Note: the PDK is modified. The flow below ran on ASAP7 with modified .lib files, in which the cells' delays, pin capacitances and power were randomly rescaled. The results are therefore not those of the original ASAP7. The other PDK files (.lef, .gds, wire RC) are unchanged.

--- src/rtl/quiz_prompt_sequencer.sv ---
// Frame-synchronous quiz prompt sequencer: drives one-hot prompt enables,
// accepts one answer per prompt, keeps a saturating score and a per-question frame timer.
module quiz_prompt_sequencer #(
    parameter int NUM_Q       = 4,
    parameter int QW          = 2,
    parameter int TIME_FRAMES = 600,
    parameter int FRAME_LINE  = 480
) (
    input  logic             clk,
    input  logic             rst,
    input  logic [9:0]       hcount_i,
    input  logic [9:0]       vcount_i,
    input  logic             start_i,
    input  logic             ans_valid_i,
    input  logic             ans_correct_i,
    output logic             ans_ready_o,
    output logic [NUM_Q-1:0] q_en_o,
    output logic [QW-1:0]    q_idx_o,
    output logic [4:0]       score_o,
    output logic [9:0]       time_left_o,
    output logic             timeout_o,
    output logic             done_o
);

    typedef enum logic [2:0] {
        S_IDLE    = 3'd0,
        S_ARM     = 3'd1,
        S_SHOW    = 3'd2,
        S_ADVANCE = 3'd3,
        S_DONE    = 3'd4
    } state_t;

    localparam logic [9:0]    TIME_LOAD = 10'(TIME_FRAMES);
    localparam logic [9:0]    TICK_LINE = 10'(FRAME_LINE);
    localparam logic [QW-1:0] IDX_ONE   = QW'(1);
    localparam logic [QW-1:0] IDX_LAST  = QW'(NUM_Q - 1);

    state_t             state_q;
    logic               ans_ready_q;
    logic [NUM_Q-1:0]   q_en_q;
    logic [QW-1:0]      q_idx_q;
    logic [4:0]         score_q;
    logic [9:0]         time_left_q;
    logic               timeout_q;
    logic               done_q;
    logic               frame_tick_s;
    logic               accept_s;

    function automatic logic [NUM_Q-1:0] onehot(input logic [QW-1:0] idx);
        onehot = {{(NUM_Q-1){1'b0}}, 1'b1} << idx;
    endfunction

    function automatic logic [4:0] sat_add(input logic [4:0] val, input logic inc);
        if (inc && (val != 5'd31)) begin
            sat_add = val + 5'd1;
        end else begin
            sat_add = val;
        end
    endfunction

    assign frame_tick_s = (vcount_i == TICK_LINE) && (hcount_i == 10'd0);
    assign accept_s     = ans_valid_i && ans_ready_q;

    // Sequencer state and all registered outputs
    always_ff @(posedge clk or posedge rst) begin
        if (rst) begin
            state_q     <= S_IDLE;
            ans_ready_q <= 1'b0;
            q_en_q      <= '0;
            q_idx_q     <= '0;
            score_q     <= 5'd0;
            time_left_q <= 10'd0;
            timeout_q   <= 1'b0;
            done_q      <= 1'b0;
        end else begin
            timeout_q <= 1'b0;
            case (state_q)
                S_IDLE, S_DONE: begin
                    if (start_i) begin
                        state_q     <= S_ARM;
                        q_idx_q     <= '0;
                        score_q     <= 5'd0;
                        time_left_q <= TIME_LOAD;
                        done_q      <= 1'b0;
                    end
                end
                S_ARM: begin
                    if (frame_tick_s) begin
                        q_en_q      <= onehot(q_idx_q);
                        ans_ready_q <= 1'b1;
                        state_q     <= S_SHOW;
                    end
                end
                S_SHOW: begin
                    // An accept always beats an expiring tick in the same cycle
                    if (accept_s) begin
                        score_q     <= sat_add(score_q, ans_correct_i);
                        ans_ready_q <= 1'b0;
                        state_q     <= S_ADVANCE;
                    end else if (frame_tick_s) begin
                        if (time_left_q <= 10'd1) begin
                            time_left_q <= 10'd0;
                            timeout_q   <= 1'b1;
                            ans_ready_q <= 1'b0;
                            state_q     <= S_ADVANCE;
                        end else begin
                            time_left_q <= time_left_q - 10'd1;
                        end
                    end
                end
                S_ADVANCE: begin
                    if (frame_tick_s) begin
                        if (q_idx_q == IDX_LAST) begin
                            q_en_q  <= '0;
                            done_q  <= 1'b1;
                            state_q <= S_DONE;
                        end else begin
                            q_idx_q     <= q_idx_q + IDX_ONE;
                            q_en_q      <= onehot(q_idx_q + IDX_ONE);
                            time_left_q <= TIME_LOAD;
                            ans_ready_q <= 1'b1;
                            state_q     <= S_SHOW;
                        end
                    end
                end
                default: begin
                    state_q     <= S_IDLE;
                    ans_ready_q <= 1'b0;
                    q_en_q      <= '0;
                    q_idx_q     <= '0;
                    score_q     <= 5'd0;
                    time_left_q <= 10'd0;
                    done_q      <= 1'b0;
                end
            endcase
        end
    end

    assign ans_ready_o = ans_ready_q;
    assign q_en_o      = q_en_q;
    assign q_idx_o     = q_idx_q;
    assign score_o     = score_q;
    assign time_left_o = time_left_q;
    assign timeout_o   = timeout_q;
    assign done_o      = done_q;

endmodule

--- config.mk ---
export PLATFORM = asap7
export DESIGN_NAME = quiz_prompt_sequencer
export DESIGN_NICKNAME = d
export VERILOG_FILES = /design/src/rtl/quiz_prompt_sequencer.sv
export SDC_FILE = /design/constraint.sdc
export NUM_CORES = 1
export LEC_CHECK = 0
export ABC_AREA = 1
export BUFFER_PORTS_ARGS = -buffer_cell BUFx2_ASAP7_75t_R
export CAP_MARGIN = 20
export CORE_UTILIZATION = 34
export CORNER = TC
export CTS_CLUSTER_DIAMETER = 25
export DETAILED_ROUTE_END_ITERATION = 6
export GPL_TIMING_DRIVEN = 1
export PLACE_DENSITY = 0.54
export SETUP_SLACK_MARGIN = 10.0
export SYNTH_ARGS = -nofsm -noshare
export SYNTH_HDL_FRONTEND = slang
export SYNTH_SLANG_ARGS = --single-unit
export TC_NLDM_LIB_FILES = /design/modified/asap7sc7p5t_AO_RVT_TT_nldm_211120.lib /design/modified/asap7sc7p5t_INVBUF_RVT_TT_nldm_220122.lib /design/modified/asap7sc7p5t_OA_RVT_TT_nldm_211120.lib /design/modified/asap7sc7p5t_SIMPLE_RVT_TT_nldm_211120.lib /design/modified/asap7sc7p5t_SEQ_RVT_TT_nldm_220123.lib
--- constraint.sdc ---
# times in ps, capacitances in fF
create_clock -name clk -period 540 [get_ports clk]
set_input_delay 81 -clock clk [delete_from_list [all_inputs] [get_ports clk]]
set_output_delay 81 -clock clk [all_outputs]
set_load 1 [all_outputs]
--- asap7_excerpts/config.mk ---
# Some lines of asap7/config.mk
# The design's config.mk overrides what is set with ?=.
export DONT_USE_CELLS          = *x1p*_ASAP7* *xp*_ASAP7*
export DONT_USE_CELLS          += SDF* ICG*
export IO_PLACER_H             ?= M4
export IO_PLACER_V             ?= M5
export PLACE_DENSITY ?= 0.60
export MIN_ROUTING_LAYER       ?= M2
export MIN_CLK_ROUTING_LAYER   ?= M4
export MAX_ROUTING_LAYER       ?= M7
--- asap7_excerpts/tech.lef ---
# Some lines of asap7/lef/asap7_tech_1x_201209.lef
LAYER M2
  TYPE ROUTING ;
  DIRECTION HORIZONTAL ;
  WIDTH 0.018 ;
  PITCH 0.045 0.036 ;
END M2
LAYER M3
  TYPE ROUTING ;
  DIRECTION VERTICAL ;
  PITCH 0.036 ;
  WIDTH 0.018 ;
END M3
LAYER M4
  TYPE ROUTING ;
  DIRECTION HORIZONTAL ;
  PITCH 0.048 ;
  WIDTH 0.024 ;
END M4
LAYER M5
  TYPE ROUTING ;
  DIRECTION VERTICAL ;
  PITCH 0.048 ;
  WIDTH 0.024 ;
END M5
LAYER M6
  TYPE ROUTING ;
  DIRECTION HORIZONTAL ;
  PITCH 0.064 ;
  WIDTH 0.032 ;
END M6
LAYER M7
  TYPE ROUTING ;
  DIRECTION VERTICAL ;
  PITCH 0.064 ;
  WIDTH 0.032 ;
  TYPE ROUTING ;
  DIRECTION VERTICAL ;
END M7
# Some lines of asap7/lef/asap7sc7p5t_28_R_1x_220121a.lef
SITE asap7sc7p5t
  CLASS CORE ;
  SIZE 0.054 BY 0.270 ;
END asap7sc7p5t
--- asap7_excerpts/setRC.tcl ---
# Some lines of asap7/setRC.tcl
# Resistance in kohm and capacitance in fF, per um of wire. Final timing uses extracted values instead.
set_layer_rc -layer M2 -resistance 4.62311E-02 -capacitance 1.84542E-01
set_layer_rc -layer M3 -resistance 3.63251E-02 -capacitance 1.53955E-01
set_layer_rc -layer M4 -resistance 2.03083E-02 -capacitance 1.89434E-01
set_layer_rc -layer M5 -resistance 1.93005E-02 -capacitance 1.71593E-01
set_layer_rc -layer M6 -resistance 1.18619E-02 -capacitance 1.76146E-01
set_layer_rc -layer M7 -resistance 1.25311E-02 -capacitance 1.47030E-01
set_wire_rc -signal -resistance 3.23151E-02 -capacitance 1.73323E-01
set_wire_rc -clock -resistance 5.13971E-02 -capacitance 1.44549E-01
--- asap7_excerpts/modified/cells.lib ---
/* Modified .lib (not the original ASAP7 values) */
/* Excerpt of the modified library that the flow read. Cells: for some kinds of gate, the type with
   the most total area after synthesis of run 1. It also covers part of the worst setup path after
   layout of run 1. Delay tables are given for some arcs of that path, cut to the rows and columns
   near its slews and loads. The other tables are samples, cut to their first index points. All
   files have the units and conditions of the first. Other cells, attributes and tables are omitted.
   */
/* /design/modified/asap7sc7p5t_AO_RVT_TT_nldm_211120.lib (modified) */
library (asap7sc7p5t_AO_RVT_TT_nldm_211120) {
  delay_model : table_lookup;
  capacitive_load_unit (1,ff);
  leakage_power_unit : "1pW";
  time_unit : "1ps";
  voltage_unit : "1V";
  nom_voltage : 0.7;
  lu_table_template (delay_template_7x7_x1) {
    variable_1 : input_net_transition;
    variable_2 : total_output_net_capacitance;
  }
  power_lut_template (power_template_7x7_x1) {
    variable_1 : input_transition_time;
    variable_2 : total_output_net_capacitance;
  }
  cell (AO21x1_ASAP7_75t_R) {
    area : 0.08748;
    pin (Y) {
      direction : output;
      function : "(A1 * A2) + (B)";
      max_capacitance : 46.08;
      timing () {
        related_pin : "A1";
        timing_sense : positive_unate;
        timing_type : combinational;
        cell_fall (delay_template_7x7_x1) {
          index_1 ("10, 20, 40");
          index_2 ("1.44, 2.88");
          values ( \
            "16.9471, 20.6353", \
            "19.22, 22.9104", \
            "23.1369, 26.8773" \
          );
        }
      }
    }
    pin (A1) {
      direction : input;
      capacitance : 0.750634;
      rise_capacitance : 0.750634;
      fall_capacitance : 0.739097;
    }
    pin (A2) {
      direction : input;
      capacitance : 0.769527;
      rise_capacitance : 0.769527;
      fall_capacitance : 0.768973;
    }
    pin (B) {
      direction : input;
      capacitance : 0.770495;
      rise_capacitance : 0.762088;
      fall_capacitance : 0.770495;
    }
  }
  cell (AO31x2_ASAP7_75t_R) {
    area : 0.23328;
    leakage_power () {
      value : 392.403;
    }
    pin (Y) {
      direction : output;
      function : "(A1 * A2 * A3) + (B)";
      max_capacitance : 92.16;
      internal_power () {
        related_pin : "B";
        when : "(!A1 * !A2 * !A3)";
        rise_power (power_template_7x7_x1) {
          index_1 ("5, 10, 20");
          index_2 ("1.44, 2.88, 5.76");
          values ( \
            "0.0743647, 0.0787342, 0.0827304", \
            "0.0697263, 0.0738239, 0.0784919", \
            "0.0645928, 0.0673447, 0.0712821" \
          );
        }
      }
    }
    pin (A1) {
      direction : input;
      capacitance : 1.49521;
      rise_capacitance : 1.4789;
      fall_capacitance : 1.49521;
    }
    pin (A2) {
      direction : input;
      capacitance : 1.39177;
      rise_capacitance : 1.39177;
      fall_capacitance : 1.38914;
    }
    pin (A3) {
      direction : input;
      capacitance : 1.37788;
      rise_capacitance : 1.37788;
      fall_capacitance : 1.37404;
    }
    pin (B) {
      direction : input;
      capacitance : 1.2309;
      rise_capacitance : 1.2309;
      fall_capacitance : 1.22924;
    }
  }
}
/* /design/modified/asap7sc7p5t_INVBUF_RVT_TT_nldm_220122.lib (modified) */
library (asap7sc7p5t_INVBUF_RVT_TT_nldm_211120) {
  lu_table_template (delay_template_7x7_x1) {
    variable_1 : input_net_transition;
    variable_2 : total_output_net_capacitance;
  }
  cell (BUFx2_ASAP7_75t_R) {
    area : 0.0729;
    leakage_power () {
      value : 182.811;
    }
    pin (Y) {
      direction : output;
      function : "A";
      max_capacitance : 92.16;
      timing () {
        related_pin : "A";
        timing_sense : positive_unate;
        timing_type : combinational;
        cell_rise (delay_template_7x7_x1) {
          index_1 ("5, 10");
          index_2 ("1.44, 2.88, 5.76");
          values ( \
            "17.9961, 21.5194, 27.8686", \
            "19.8851, 23.3345, 29.7999" \
          );
        }
      }
    }
    pin (A) {
      direction : input;
      capacitance : 0.523593;
      rise_capacitance : 0.523593;
      fall_capacitance : 0.523545;
    }
  }
  cell (INVx1_ASAP7_75t_R) {
    area : 0.04374;
    leakage_power () {
      value : 123.293;
    }
    pin (Y) {
      direction : output;
      function : "!A";
      max_capacitance : 46.08;
    }
    pin (A) {
      direction : input;
      capacitance : 0.669522;
      rise_capacitance : 0.669522;
      fall_capacitance : 0.669219;
    }
  }
  cell (INVx2_ASAP7_75t_R) {
    area : 0.05832;
    pin (Y) {
      direction : output;
      function : "!A";
      max_capacitance : 92.16;
      timing () {
        related_pin : "A";
        timing_sense : negative_unate;
        timing_type : combinational;
        cell_fall (delay_template_7x7_x1) {
          index_1 ("10, 20");
          index_2 ("5.76, 11.52, 23.04");
          values ( \
            "12.4779, 20.5402, 36.5618", \
            "15.5718, 23.589, 39.6823" \
          );
        }
      }
    }
    pin (A) {
      direction : input;
      capacitance : 1.28823;
      rise_capacitance : 1.28823;
      fall_capacitance : 1.28694;
    }
  }
}
/* /design/modified/asap7sc7p5t_OA_RVT_TT_nldm_211120.lib (modified) */
library (asap7sc7p5t_OA_RVT_TT_nldm_211120) {
  lu_table_template (delay_template_7x7_x1) {
    variable_1 : input_net_transition;
    variable_2 : total_output_net_capacitance;
  }
  cell (OA21x2_ASAP7_75t_R) {
    area : 0.10206;
    leakage_power () {
      value : 208.052;
    }
    pin (Y) {
      direction : output;
      function : "(A1 * B) + (A2 * B)";
      max_capacitance : 92.16;
      timing () {
        related_pin : "A1";
        timing_sense : positive_unate;
        timing_type : combinational;
        cell_rise (delay_template_7x7_x1) {
          index_1 ("5, 10, 20");
          index_2 ("1.44, 2.88, 5.76");
          values ( \
            "22.928, 26.9368, 33.8947", \
            "24.5812, 28.5873, 35.5366", \
            "28.1796, 32.1248, 39.0863" \
          );
        }
      }
    }
    pin (A1) {
      direction : input;
      capacitance : 0.560231;
      rise_capacitance : 0.552616;
      fall_capacitance : 0.560231;
    }
    pin (A2) {
      direction : input;
      capacitance : 0.59074;
      rise_capacitance : 0.589763;
      fall_capacitance : 0.59074;
    }
    pin (B) {
      direction : input;
      capacitance : 0.578381;
      rise_capacitance : 0.578381;
      fall_capacitance : 0.570762;
    }
  }
}
/* /design/modified/asap7sc7p5t_SIMPLE_RVT_TT_nldm_211120.lib (modified) */
library (asap7sc7p5t_SIMPLE_RVT_TT_nldm_211120) {
  lu_table_template (delay_template_7x7_x1) {
    variable_1 : input_net_transition;
    variable_2 : total_output_net_capacitance;
  }
  power_lut_template (power_template_7x7_x1) {
    variable_1 : input_transition_time;
    variable_2 : total_output_net_capacitance;
  }
  cell (AND3x1_ASAP7_75t_R) {
    area : 0.08748;
    leakage_power () {
      value : 154.163;
    }
    pin (Y) {
      direction : output;
      function : "(A * B * C)";
      max_capacitance : 46.08;
      timing () {
        related_pin : "A";
        timing_sense : positive_unate;
        timing_type : combinational;
        cell_rise (delay_template_7x7_x1) {
          index_1 ("5, 10");
          index_2 ("0.72, 1.44, 2.88");
          values ( \
            "27.598, 32.3639, 40.5143", \
            "29.2307, 34.0562, 42.113" \
          );
        }
      }
    }
    pin (A) {
      direction : input;
      capacitance : 0.536677;
      rise_capacitance : 0.536083;
      fall_capacitance : 0.536677;
    }
    pin (B) {
      direction : input;
      capacitance : 0.503244;
      rise_capacitance : 0.503244;
      fall_capacitance : 0.492402;
    }
    pin (C) {
      direction : input;
      capacitance : 0.502584;
      rise_capacitance : 0.502584;
      fall_capacitance : 0.490742;
    }
  }
  cell (NAND2x2_ASAP7_75t_R) {
    area : 0.1458;
    pin (Y) {
      direction : output;
      function : "(!A) + (!B)";
      max_capacitance : 92.16;
      timing () {
        related_pin : "B";
        timing_sense : negative_unate;
        timing_type : combinational;
        cell_rise (delay_template_7x7_x1) {
          index_1 ("10, 20, 40");
          index_2 ("1.44, 2.88, 5.76");
          values ( \
            "7.4124, 9.6089, 13.8401", \
            "9.68458, 12.1819, 16.417", \
            "12.9494, 16.3054, 21.6591" \
          );
        }
      }
    }
    pin (A) {
      direction : input;
      capacitance : 2.03737;
      rise_capacitance : 2.03737;
      fall_capacitance : 1.95839;
    }
    pin (B) {
      direction : input;
      capacitance : 2.16189;
      rise_capacitance : 2.16043;
      fall_capacitance : 2.16189;
    }
  }
  cell (NAND3x1_ASAP7_75t_R) {
    area : 0.16038;
    leakage_power () {
      value : 176.649;
    }
    pin (Y) {
      direction : output;
      function : "(!A) + (!B) + (!C)";
      max_capacitance : 46.08;
      internal_power () {
        related_pin : "C";
        rise_power (power_template_7x7_x1) {
          index_1 ("5, 10, 20");
          index_2 ("0.72, 1.44, 2.88");
          values ( \
            "0.373154, 0.373117, 0.372773", \
            "0.366096, 0.367856, 0.368567", \
            "0.362148, 0.3604, 0.362725" \
          );
        }
      }
    }
    pin (A) {
      direction : input;
      capacitance : 1.37119;
      rise_capacitance : 1.37004;
      fall_capacitance : 1.37119;
    }
    pin (B) {
      direction : input;
      capacitance : 1.33595;
      rise_capacitance : 1.33595;
      fall_capacitance : 1.2796;
    }
    pin (C) {
      direction : input;
      capacitance : 1.28048;
      rise_capacitance : 1.28048;
      fall_capacitance : 1.21881;
    }
  }
  cell (NOR2x1_ASAP7_75t_R) {
    area : 0.08748;
    leakage_power () {
      value : 131.3;
    }
    pin (Y) {
      direction : output;
      function : "(!A * !B)";
      max_capacitance : 46.08;
    }
    pin (A) {
      direction : input;
      capacitance : 0.941278;
      rise_capacitance : 0.905918;
      fall_capacitance : 0.941278;
    }
    pin (B) {
      direction : input;
      capacitance : 0.956149;
      rise_capacitance : 0.956149;
      fall_capacitance : 0.953827;
    }
  }
  cell (NOR2x2_ASAP7_75t_R) {
    area : 0.1458;
    pin (Y) {
      direction : output;
      function : "(!A * !B)";
      max_capacitance : 92.16;
      timing () {
        related_pin : "B";
        timing_sense : negative_unate;
        timing_type : combinational;
        cell_fall (delay_template_7x7_x1) {
          index_1 ("5, 10, 20, 40");
          index_2 ("2.88, 5.76, 11.52, 23.04");
          values ( \
            "8.91486, 13.1958, 21.584, 38.2933", \
            "10.3503, 14.6854, 23.1234, 39.8512", \
            "13.3011, 17.8148, 26.1999, 42.9028", \
            "17.5699, 23.4451, 32.5807, 49.2091" \
          );
        }
      }
    }
    pin (A) {
      direction : input;
      capacitance : 1.81494;
      rise_capacitance : 1.75088;
      fall_capacitance : 1.81494;
    }
    pin (B) {
      direction : input;
      capacitance : 1.92778;
      rise_capacitance : 1.92778;
      fall_capacitance : 1.92091;
    }
  }
  cell (OR3x1_ASAP7_75t_R) {
    area : 0.08748;
    leakage_power () {
      value : 176.828;
    }
    pin (Y) {
      direction : output;
      function : "(A) + (B) + (C)";
      max_capacitance : 46.08;
      timing () {
        related_pin : "A";
        timing_sense : positive_unate;
        timing_type : combinational;
        cell_rise (delay_template_7x7_x1) {
          index_1 ("5, 10");
          index_2 ("0.72, 1.44");
          values ( \
            "13.3047, 16.365", \
            "14.9804, 18.0349" \
          );
        }
      }
    }
    pin (A) {
      direction : input;
      capacitance : 0.538273;
      rise_capacitance : 0.538273;
      fall_capacitance : 0.536365;
    }
    pin (B) {
      direction : input;
      capacitance : 0.503286;
      rise_capacitance : 0.492986;
      fall_capacitance : 0.503286;
    }
    pin (C) {
      direction : input;
      capacitance : 0.503547;
      rise_capacitance : 0.492285;
      fall_capacitance : 0.503547;
    }
  }
  cell (TIEHIx1_ASAP7_75t_R) {
    area : 0.04374;
    leakage_power () {
      value : 1.04343;
    }
    pin (H) {
      direction : output;
      function : "1";
    }
  }
  cell (XOR2x2_ASAP7_75t_R) {
    area : 0.16038;
    leakage_power () {
      value : 349.371;
    }
    pin (Y) {
      direction : output;
      function : "(A * !B) + (!A * B)";
      max_capacitance : 92.16;
      timing () {
        related_pin : "A";
        timing_sense : positive_unate;
        timing_type : combinational;
        when : "!B";
        cell_rise (delay_template_7x7_x1) {
          index_1 ("5, 10, 20");
          index_2 ("1.44, 2.88");
          values ( \
            "16.3501, 19.123", \
            "17.2063, 19.9773", \
            "18.7939, 21.552" \
          );
        }
      }
    }
    pin (A) {
      direction : input;
      capacitance : 1.2155;
      rise_capacitance : 1.10767;
      fall_capacitance : 1.2155;
    }
    pin (B) {
      direction : input;
      capacitance : 1.28308;
      rise_capacitance : 1.28308;
      fall_capacitance : 1.27292;
    }
  }
}
/* /design/modified/asap7sc7p5t_SEQ_RVT_TT_nldm_220123.lib (modified) */
library (asap7sc7p5t_SEQ_RVT_TT_nldm_220123) {
  lu_table_template (delay_template_7x7) {
    variable_1 : input_net_transition;
    variable_2 : total_output_net_capacitance;
  }
  power_lut_template (passive_power_template_7x1) {
    variable_1 : input_transition_time;
  }
  cell (DFFASRHQNx1_ASAP7_75t_R) {
    area : 0.37908;
    leakage_power () {
      value : 678.104;
    }
    pin (QN) {
      direction : output;
      function : "IQN";
      max_capacitance : 46.08;
      timing () {
        related_pin : "CLK";
        timing_sense : non_unate;
        timing_type : rising_edge;
        cell_fall (delay_template_7x7) {
          index_1 ("20, 40, 80, 160");
          index_2 ("5.76, 11.52, 23.04");
          values ( \
            "66.018, 82.6664, 112.522", \
            "70.3852, 87.0454, 116.878", \
            "76.7181, 93.381, 123.222", \
            "85.3499, 101.999, 131.845" \
          );
        }
      }
    }
    pin (CLK) {
      direction : input;
      capacitance : 0.486044;
      rise_capacitance : 0.486044;
      fall_capacitance : 0.484151;
      internal_power () {
        when : "(!D * !RESETN * !SETN * !QN)";
        rise_power (passive_power_template_7x1) {
          index_1 ("5, 10");
          values ( \
            "0.264344, 0.261467" \
          );
        }
      }
    }
    pin (D) {
      direction : input;
      capacitance : 0.589763;
      rise_capacitance : 0.589763;
      fall_capacitance : 0.586693;
    }
    pin (RESETN) {
      direction : input;
      capacitance : 0.776779;
      rise_capacitance : 0.776779;
      fall_capacitance : 0.77419;
    }
    pin (SETN) {
      direction : input;
      capacitance : 1.13342;
      rise_capacitance : 1.1311;
      fall_capacitance : 1.13342;
    }
    ff (IQN,IQNN) {
      clear : "!SETN";
      clocked_on : "CLK";
      next_state : "!D";
      preset : "!RESETN";
    }
  }
}
Results with the modified .lib:
## Cells and area after synthesis of run 1, for the excerpt's cell types

Cells by type:

| cell type | number | area of all instances (µm²) |
|---|---|---|
| DFFASRHQNx1 | 27 | 10.235 |
| NAND3x1 | 22 | 3.528 |
| AO31x2 | 15 | 3.499 |
| NOR2x1 | 33 | 2.887 |
| INVx1 | 41 | 1.793 |
| NAND2x2 | 11 | 1.604 |
| AO21x1 | 15 | 1.312 |
| XOR2x2 | 6 | 0.962 |
| BUFx2 | 6 | 0.437 |
| OA21x2 | 3 | 0.306 |
| NOR2x2 | 2 | 0.292 |
| AND3x1 | 2 | 0.175 |
| INVx2 | 2 | 0.117 |
| OR3x1 | 1 | 0.087 |
| TIEHIx1 | 1 | 0.044 |
| types not in the excerpt (14) | 71 | 7.203 |
| all cells | 258 | 34.482 |

## Worst setup path after layout of run 1, arc by arc

With extracted wires. A load is pins plus wire; the timer also models wire resistance, so a delay can differ from the table's value at that load.

| launch | value |
|---|---|
| path type | register to register |
| clock arrival at the launching flip-flop | 56.4 ps |

Arc by arc:

| cell type | pins | edges | wire delay to the input (ps) | input slew (ps) | fanout | load (fF) | arc delay (ps) |
|---|---|---|---|---|---|---|---|
| DFFASRHQNx1 | CLK to QN | rise to fall | 0.0 | 52.4 | 3 | 6.05 | 73.0 |
| INVx4 | A to Y | fall to rise | 0.4 | 46.2 | 2 | 3.26 | 14.1 |
| NOR2x2 | B to Y | rise to fall | 0.2 | 16.2 | 7 | 8.72 | 20.5 |
| NAND2x2 | B to Y | fall to rise | 0.5 | 38.7 | 3 | 3.42 | 16.9 |
| INVx2 | A to Y | rise to fall | 0.2 | 18.9 | 6 | 5.78 | 15.0 |
| AO21x1 | A1 to Y | fall to fall | 0.5 | 20.4 | 2 | 2.10 | 20.9 |
| AOI211x1 | C to Y | fall to rise | 0.2 | 13.9 | 12 | 18.77 | 81.5 |
| NAND3x1 | A to Y | rise to fall | 3.8 | 182.0 | 1 | 2.30 | 23.3 |
| NAND2x2 | B to Y | fall to rise | 0.2 | 34.8 | 1 | 0.65 | 10.4 |

| end of the path | value |
|---|---|
| arrival time | 338.2 ps |
| data required time | 587.3 ps |
| setup slack | 249.1 ps |

Results with the modified .lib:
==> flow_metrics.tcl, run 1 <==
set metrics [dict create \
    post-route-min-period_ps 291 \
    cp-end-kind "flop" \
    postCtsSetupRepairBufs 0 \
    cellPowerDensity_nw_per_um2 2240 \
    drc 0 \
    ys_seq_elements 27 \
    r2r_slack_ps 249 \
    min_to "q_en_o[2]" \
    drtIter0Drc 26 \
    diodes 0 \
    first_pass_iters 3 \
    maxCapViolCount 0 \
    die_h_um 12.1 \
    wl_per_cell_um 1.55 \
    grt_pass1_vias 2230 \
    min_from "q_en_o[2]" \
    cp_data_arrival_time_ps 338 \
    rsz0062_at_grt "false" \
    clk_pin_slew_ps 52 \
    core_um2 100 \
    critPathMaxFanout 12 \
    yosys_warnings 1 \
    htree_num_levels 1 \
    dieArea_um2 146 \
    clock-sinks 27 \
    cts_resized 0 \
    root_buffer "BUFx2" \
    synthArstFlopShare 1.00 \
    rows 37 \
    drive_above_1_share 0.302 \
    r2r.worst_path.cells 8 \
    grt_pass1_wl_mm 1.01 \
    fillers 567 \
    ios 49 \
    cp_data_required_time_ps 587 \
    dp.cells 395 \
    nNetsFinal 351 \
    cp-start-kind "flop" \
    slew_viol_final 0 \
    critPathKind "flop to flop" \
    io_buffers 48 \
    skew_ps 8.02 \
    ys_seq_area_frac 0.297 \
    wl_m2_um 243 \
    cts_made_buffers 3 \
    ys.flop_type "DFFASRHQNx1" \
    grt_use_total 0.0526 \
    clkLatencyLatePin_ps 59 \
    ctsHoldBuffers 0 \
    avgSynthCellArea_um2 0.134 \
    r2r-start "state_q[2]" \
    setup_viol 0 \
    reg2reg_to "time_left_o[7]" \
    min_period_over_period 0.539 \
    worst_pin_slew_ps 222 \
    status "complete, no violations" \
    dieWidth_um 12.1 \
    dp_hpwl_um 487 \
    grt_overflow 0 \
    grt_max_degree 28 \
    drt-total-wl_um 619 \
    synth_area_um2 34.5 \
    cts_tree "done" \
    yosysUniqueCellTypes 29 \
    tns_ps 0 \
    wl_m3_um 300 \
    hold_class "flop to flop" \
    maxClockFrequency_ghz 3.44 \
    p_leak_uw 0.0599 \
    fin_cells 399 \
    cts_buffer_depth 2 \
    irDropWorstVdd_uv 842 \
    timing_hold_violations_final 0 \
    netlist_instances 258 \
    relSlewSlack 0.306 \
    whs_path_depth 1 \
    vias 2213 \
    place_ws_ps 224 \
    setup_slack_ps 249 \
    ant_nets 0 \
    wl_m4_um 57 \
    gp_congestion 0.529 \
    area_delta_synth_final_pct 18.1 \
    routed_via_density 5.55 \
    initial_utilization 0.344 \
]
==> state kept, by name, summed over array words and instances (netlist names) <==
| register | cells |
|---|---|
| score_o | 5 |
| q_idx_o | 2 |
| ans_ready_o | 1 |
| timeout_o | 1 |
| time_left_o | 10 |
| q_en_o | 4 |
| done_o | 1 |
| state_q | 3 |
==> through the flow <==
step	util	hold WS, ps	total power [uW]	cell area [um^2]
5_1_grt	0.406	43.5	95.1	40.7
6_report	0.406	41.7	91.1	40.7
3_5_place_dp	0.403	45.1	66.8	40.4
2_1_floorplan	-	43.4	61.8	35.6
3_3_place_gp	0.400	44.4	66.7	40.2
4_1_cts	0.406	42.2	92.1	40.7
==> critical path, stage by stage (launching register included) <==
cell and delay [ps]:
DFFASRHQNx1 73, INVx4 14, NOR2x2 21, NAND2x2 17, INVx2 15, AO21x1 21
AOI211x1 82, NAND3x1 23, NAND2x2 10
==> layout by cell type, fill, tap and decap left out, types with 2 or more instances in the layout <==
cell / synthesis / layout
AND3x1: 2 / 2
AO21x1: 15 / 15
AO22x1: 2 / 2
AO31x2: 15 / 15
AOI21x1: 13 / 13
BUFx2: 6 / 51
DFFASRHQNx1: 27 / 27
INVx1: 41 / 41
INVx2: 2 / 2
INVx3: 2 / 2
INVx4: 2 / 3
NAND2x1: 40 / 40
NAND2x2: 11 / 11
NAND3x1: 22 / 22
NOR2x1: 33 / 33
NOR2x2: 2 / 2
OA21x2: 3 / 3
TIEHIx1: 1 / 27
XOR2x2: 6 / 6
==> metal layers <==
metal	vias up	global-route usage	part of all wire
M7	-	0	0
M6	0	0	0
M3	77	0.108	0.48
M1	918	-	-
M2	1199	0.110	0.39
M5	0	0.0146	0.029
M4	19	0.0247	0.092
==> power by group <==
part           switching (uW)  total [uW]  internal [uW]
Sequential               2.23        50.0           47.7
Clock                    20.8        26.3           5.53
Combinational            9.07        14.8           5.68
Total                    32.1        91.1           58.9
==> final cells by class <==
| class | count | area (um^2) | area share |
|---|---|---|---|
| clock inverters | 1 | 0.0875 | 0.00215 |
| tie cells | 27 | 1.18 | 0.0290 |
| clock buffers | 3 | 0.219 | 0.00537 |
| flip-flops and latches | 27 | 10.2 | 0.251 |
| multi-input cells | 171 | 20.9 | 0.513 |
| repair buffers | 49 | 3.73 | 0.0917 |
| well taps | 74 | 2.16 | 0.0530 |
| inverters | 47 | 2.23 | 0.0548 |
==> how the worst max path moves through the flow <==
stage | start | end | slack, ps | cells after the start
global route | state_q[2] | time_left_o[0] | 232 | 8
CTS | state_q[2] | time_left_o[1] | 245 | 8
finish | state_q[2] | time_left_o[7] | 249 | 8
detailed placement | hcount_i[8] | time_left_o[8] | 224 | 8
floorplan | hcount_i[8] | done_o | 293 | 8
global placement | hcount_i[8] | time_left_o[2] | 228 | 8
==> cell usage after synthesis, types with 3 or more instances <==
cell / count / area (um^2)
INVx1: 41 / 1.79
NAND2x1: 40 / 3.50
NOR2x1: 33 / 2.89
DFFASRHQNx1: 27 / 10.2
NAND3x1: 22 / 3.53
AO21x1: 15 / 1.31
AO31x2: 15 / 3.50
AOI21x1: 13 / 1.52
NAND2x2: 11 / 1.60
BUFx2: 6 / 0.437
XOR2x2: 6 / 0.962
BUFx3: 3 / 0.262
OA21x2: 3 / 0.306
==> logic make-up (layout without fill, tap and decap cells) <==
logic type,count (synthesis),after routing,share of synthesized area
buffers and inverters,59,100,0.0968
AND/OR/NAND/NOR,115,115,0.369
AO/OA/AOI/OAI,50,50,0.208
other,1,27,0.00127
flip-flops,27,27,0.297
XOR/XNOR,6,6,0.0279
Note: power is estimated with default switching activity, not from simulation.
==> run 2, diff against run 1 <==
--- a/config.mk
+++ b/config.mk
@@ -13,7 +13,7 @@
 export CTS_CLUSTER_DIAMETER = 25
 export DETAILED_ROUTE_END_ITERATION = 6
 export GPL_TIMING_DRIVEN = 1
-export PLACE_DENSITY = 0.54
+export PLACE_DENSITY = 0.56
 export SETUP_SLACK_MARGIN = 10.0
 export SYNTH_ARGS = -nofsm -noshare
 export SYNTH_HDL_FRONTEND = slang
==> constraint.sdc (replaced) <==
# times in ps, capacitances in fF
create_clock -name clk -period 240 [get_ports clk]
set_input_delay 36 -clock clk [delete_from_list [all_inputs] [get_ports clk]]
set_output_delay 36 -clock clk [all_outputs]
set_load 1 [all_outputs]
Results with the modified .lib:
==> flow_metrics.tcl, run 2 (synthesized netlist as in run 1, its figures left out) <==
set metrics [dict create \
    status "complete, no violations" \
    grt_use_total 0.0543 \
    clk_pin_slew_ps 53 \
    cellPowerDensity_nw_per_um2 4610 \
    drive_above_1_share 0.377 \
    clock-sinks 27 \
    diodes 0 \
    grt_pass1_vias 2317 \
    tns_ps 0 \
    dp_hpwl_um 534 \
    first_pass_iters 2 \
    rsz0062_at_grt "true" \
    gr-max-usage-layer "M2" \
    holdWs_ps 6.01 \
    post-route-min-period_ps 224 \
    setup_viol 0 \
    dieWidth_um 12.1 \
    io_buffers 48 \
    maxClockFrequency_ghz 4.47 \
    critPathKind "flop to flop" \
    grt_overflow 0 \
    irDropWorstVdd_uv 1840 \
    p_leak_uw 0.0709 \
    hold_class "input pin to asynchronous set/reset pin" \
    cp-end-kind "flop" \
    drt-total-wl_um 646 \
    setup_slack_ps 16.0 \
    clkLatencyLatePin_ps 56 \
    vias 2393 \
    worst_pin_slew_ps 57.8 \
    timing_hold_violations_final 0 \
    drtIter0Drc 25 \
    core_um2 100 \
    use_m4 0.0225 \
    cts_made_buffers 3 \
    routed_via_density 5.54 \
    gp_congestion 0.539 \
    ios 49 \
    cp_data_arrival_time_ps 268 \
    wl_m3_um 312 \
    skew_ps 6.62 \
    m3_usage 0.110 \
    root_buffer "BUFx2" \
    placed_cell_area_um2 42.6 \
    final_cell_mix "52 x BUFx2, 40 x NAND2x1, 40 x INVx1" \
    relSlewSlack 0.819 \
    htree_num_levels 1 \
    area_delta_synth_final_pct 28.1 \
    stdcell_area_um2 44.2 \
    slew_viol_final 0 \
    wl_per_cell_um 1.50 \
    initial_utilization 0.344 \
    place_ws_ps 9.52 \
    grt_pass1_wl_mm 1.05 \
    wl_m4_um 51 \
    cp_data_required_time_ps 284 \
    cts_tree "done" \
    ant_nets 0 \
    cts_buffer_depth 2 \
    die_h_um 12.1 \
    min_period_over_period 0.933 \
    rows 37 \
    nNetsFinal 384 \
    drc 0 \
    grt_max_degree 16 \
    wl_m2_um 269 \
    dieArea_um2 146 \
    largest_reg_flops 10 \
    maxCapViolCount 0 \
    final_common_cell "BUFx2" \
    m2_usage 0.121 \
    critPathMaxFanout 6 \
    cp-start-kind "flop" \
]
## run 2: changes by cell type in the layout (fill, tap and decap cells not counted), sizes merged
cell  delta
BUF     +33
## run 2: layout make-up
class	instances	area, um^2
Tap cell	74	2.16
Timing Repair Buffer	82	7.10
Clock buffer	3	0.219
Tie cell	27	1.18
Clock inverter	1	0.0583
Fill cell	548	56.2
Inverter	47	2.26
Multi-Input combinational cell	171	21.0
Sequential cell	27	10.2
## run 2: per-stage QoR
stage	std cells	power (uW)	utilization
after floorplan	284	139	-
after global placement	416	152	0.424
after detailed placement	416	153	0.424
after CTS	422	204	0.430
after global routing	432	211	0.440
final	432	204	0.440
## run 2: critical path, cell delays in order, from the launching register on
cell and delay (ps):
DFFASRHQNx1 67, BUFx6f 28, NAND3x2 21, AOI21x1 13, OR3x1 39, NOR2x2 23
NAND2x1 11, AOI21x1 8
## run 2: report_power, final
| group | internal [uW] | switching (uW) | total (uW) |
|---|---|---|---|
| sequential | 107 | 3.04 | 110 |
| combinational | 15.4 | 23.3 | 38.7 |
| clock | 11.6 | 43.0 | 54.6 |
| total | 134 | 69.3 | 204 |
## run 2: timing repair
item / in CTS / in global routing
gates resized for setup: 2 / 5
cloned: 0 / 1
hold buffers: 1 / 0
endpoints found under the setup margin: 15 / 24
setup buffers: 1 / 9
pin swaps: 1 / 7
endpoints found under the hold margin: 5 / 0
## run 2: routing by layer
metal / up-vias / share of wire
M7: - / 0
M6: 0 / 0
M5: 0 / 0.019
M4: 16 / 0.079
M3: 86 / 0.48
M2: 1307 / 0.42
M1: 984 / -
## run 2: worst paths after layout
check / start / endpoint / slack, ps / depth (start not counted)
max: state_q[0] / score_o[4] / 16 / 7
min: rst / score_o[1] / 6 / 3
max reg2reg: state_q[0] / score_o[4] / 16 / 7
min reg2reg: q_en_o[2] / q_en_o[2] / 42 / 1
max in group asynchronous: rst / q_idx_o[1] / 170 / 4
min in group clk: ans_valid_i / timeout_o / 10 / 3
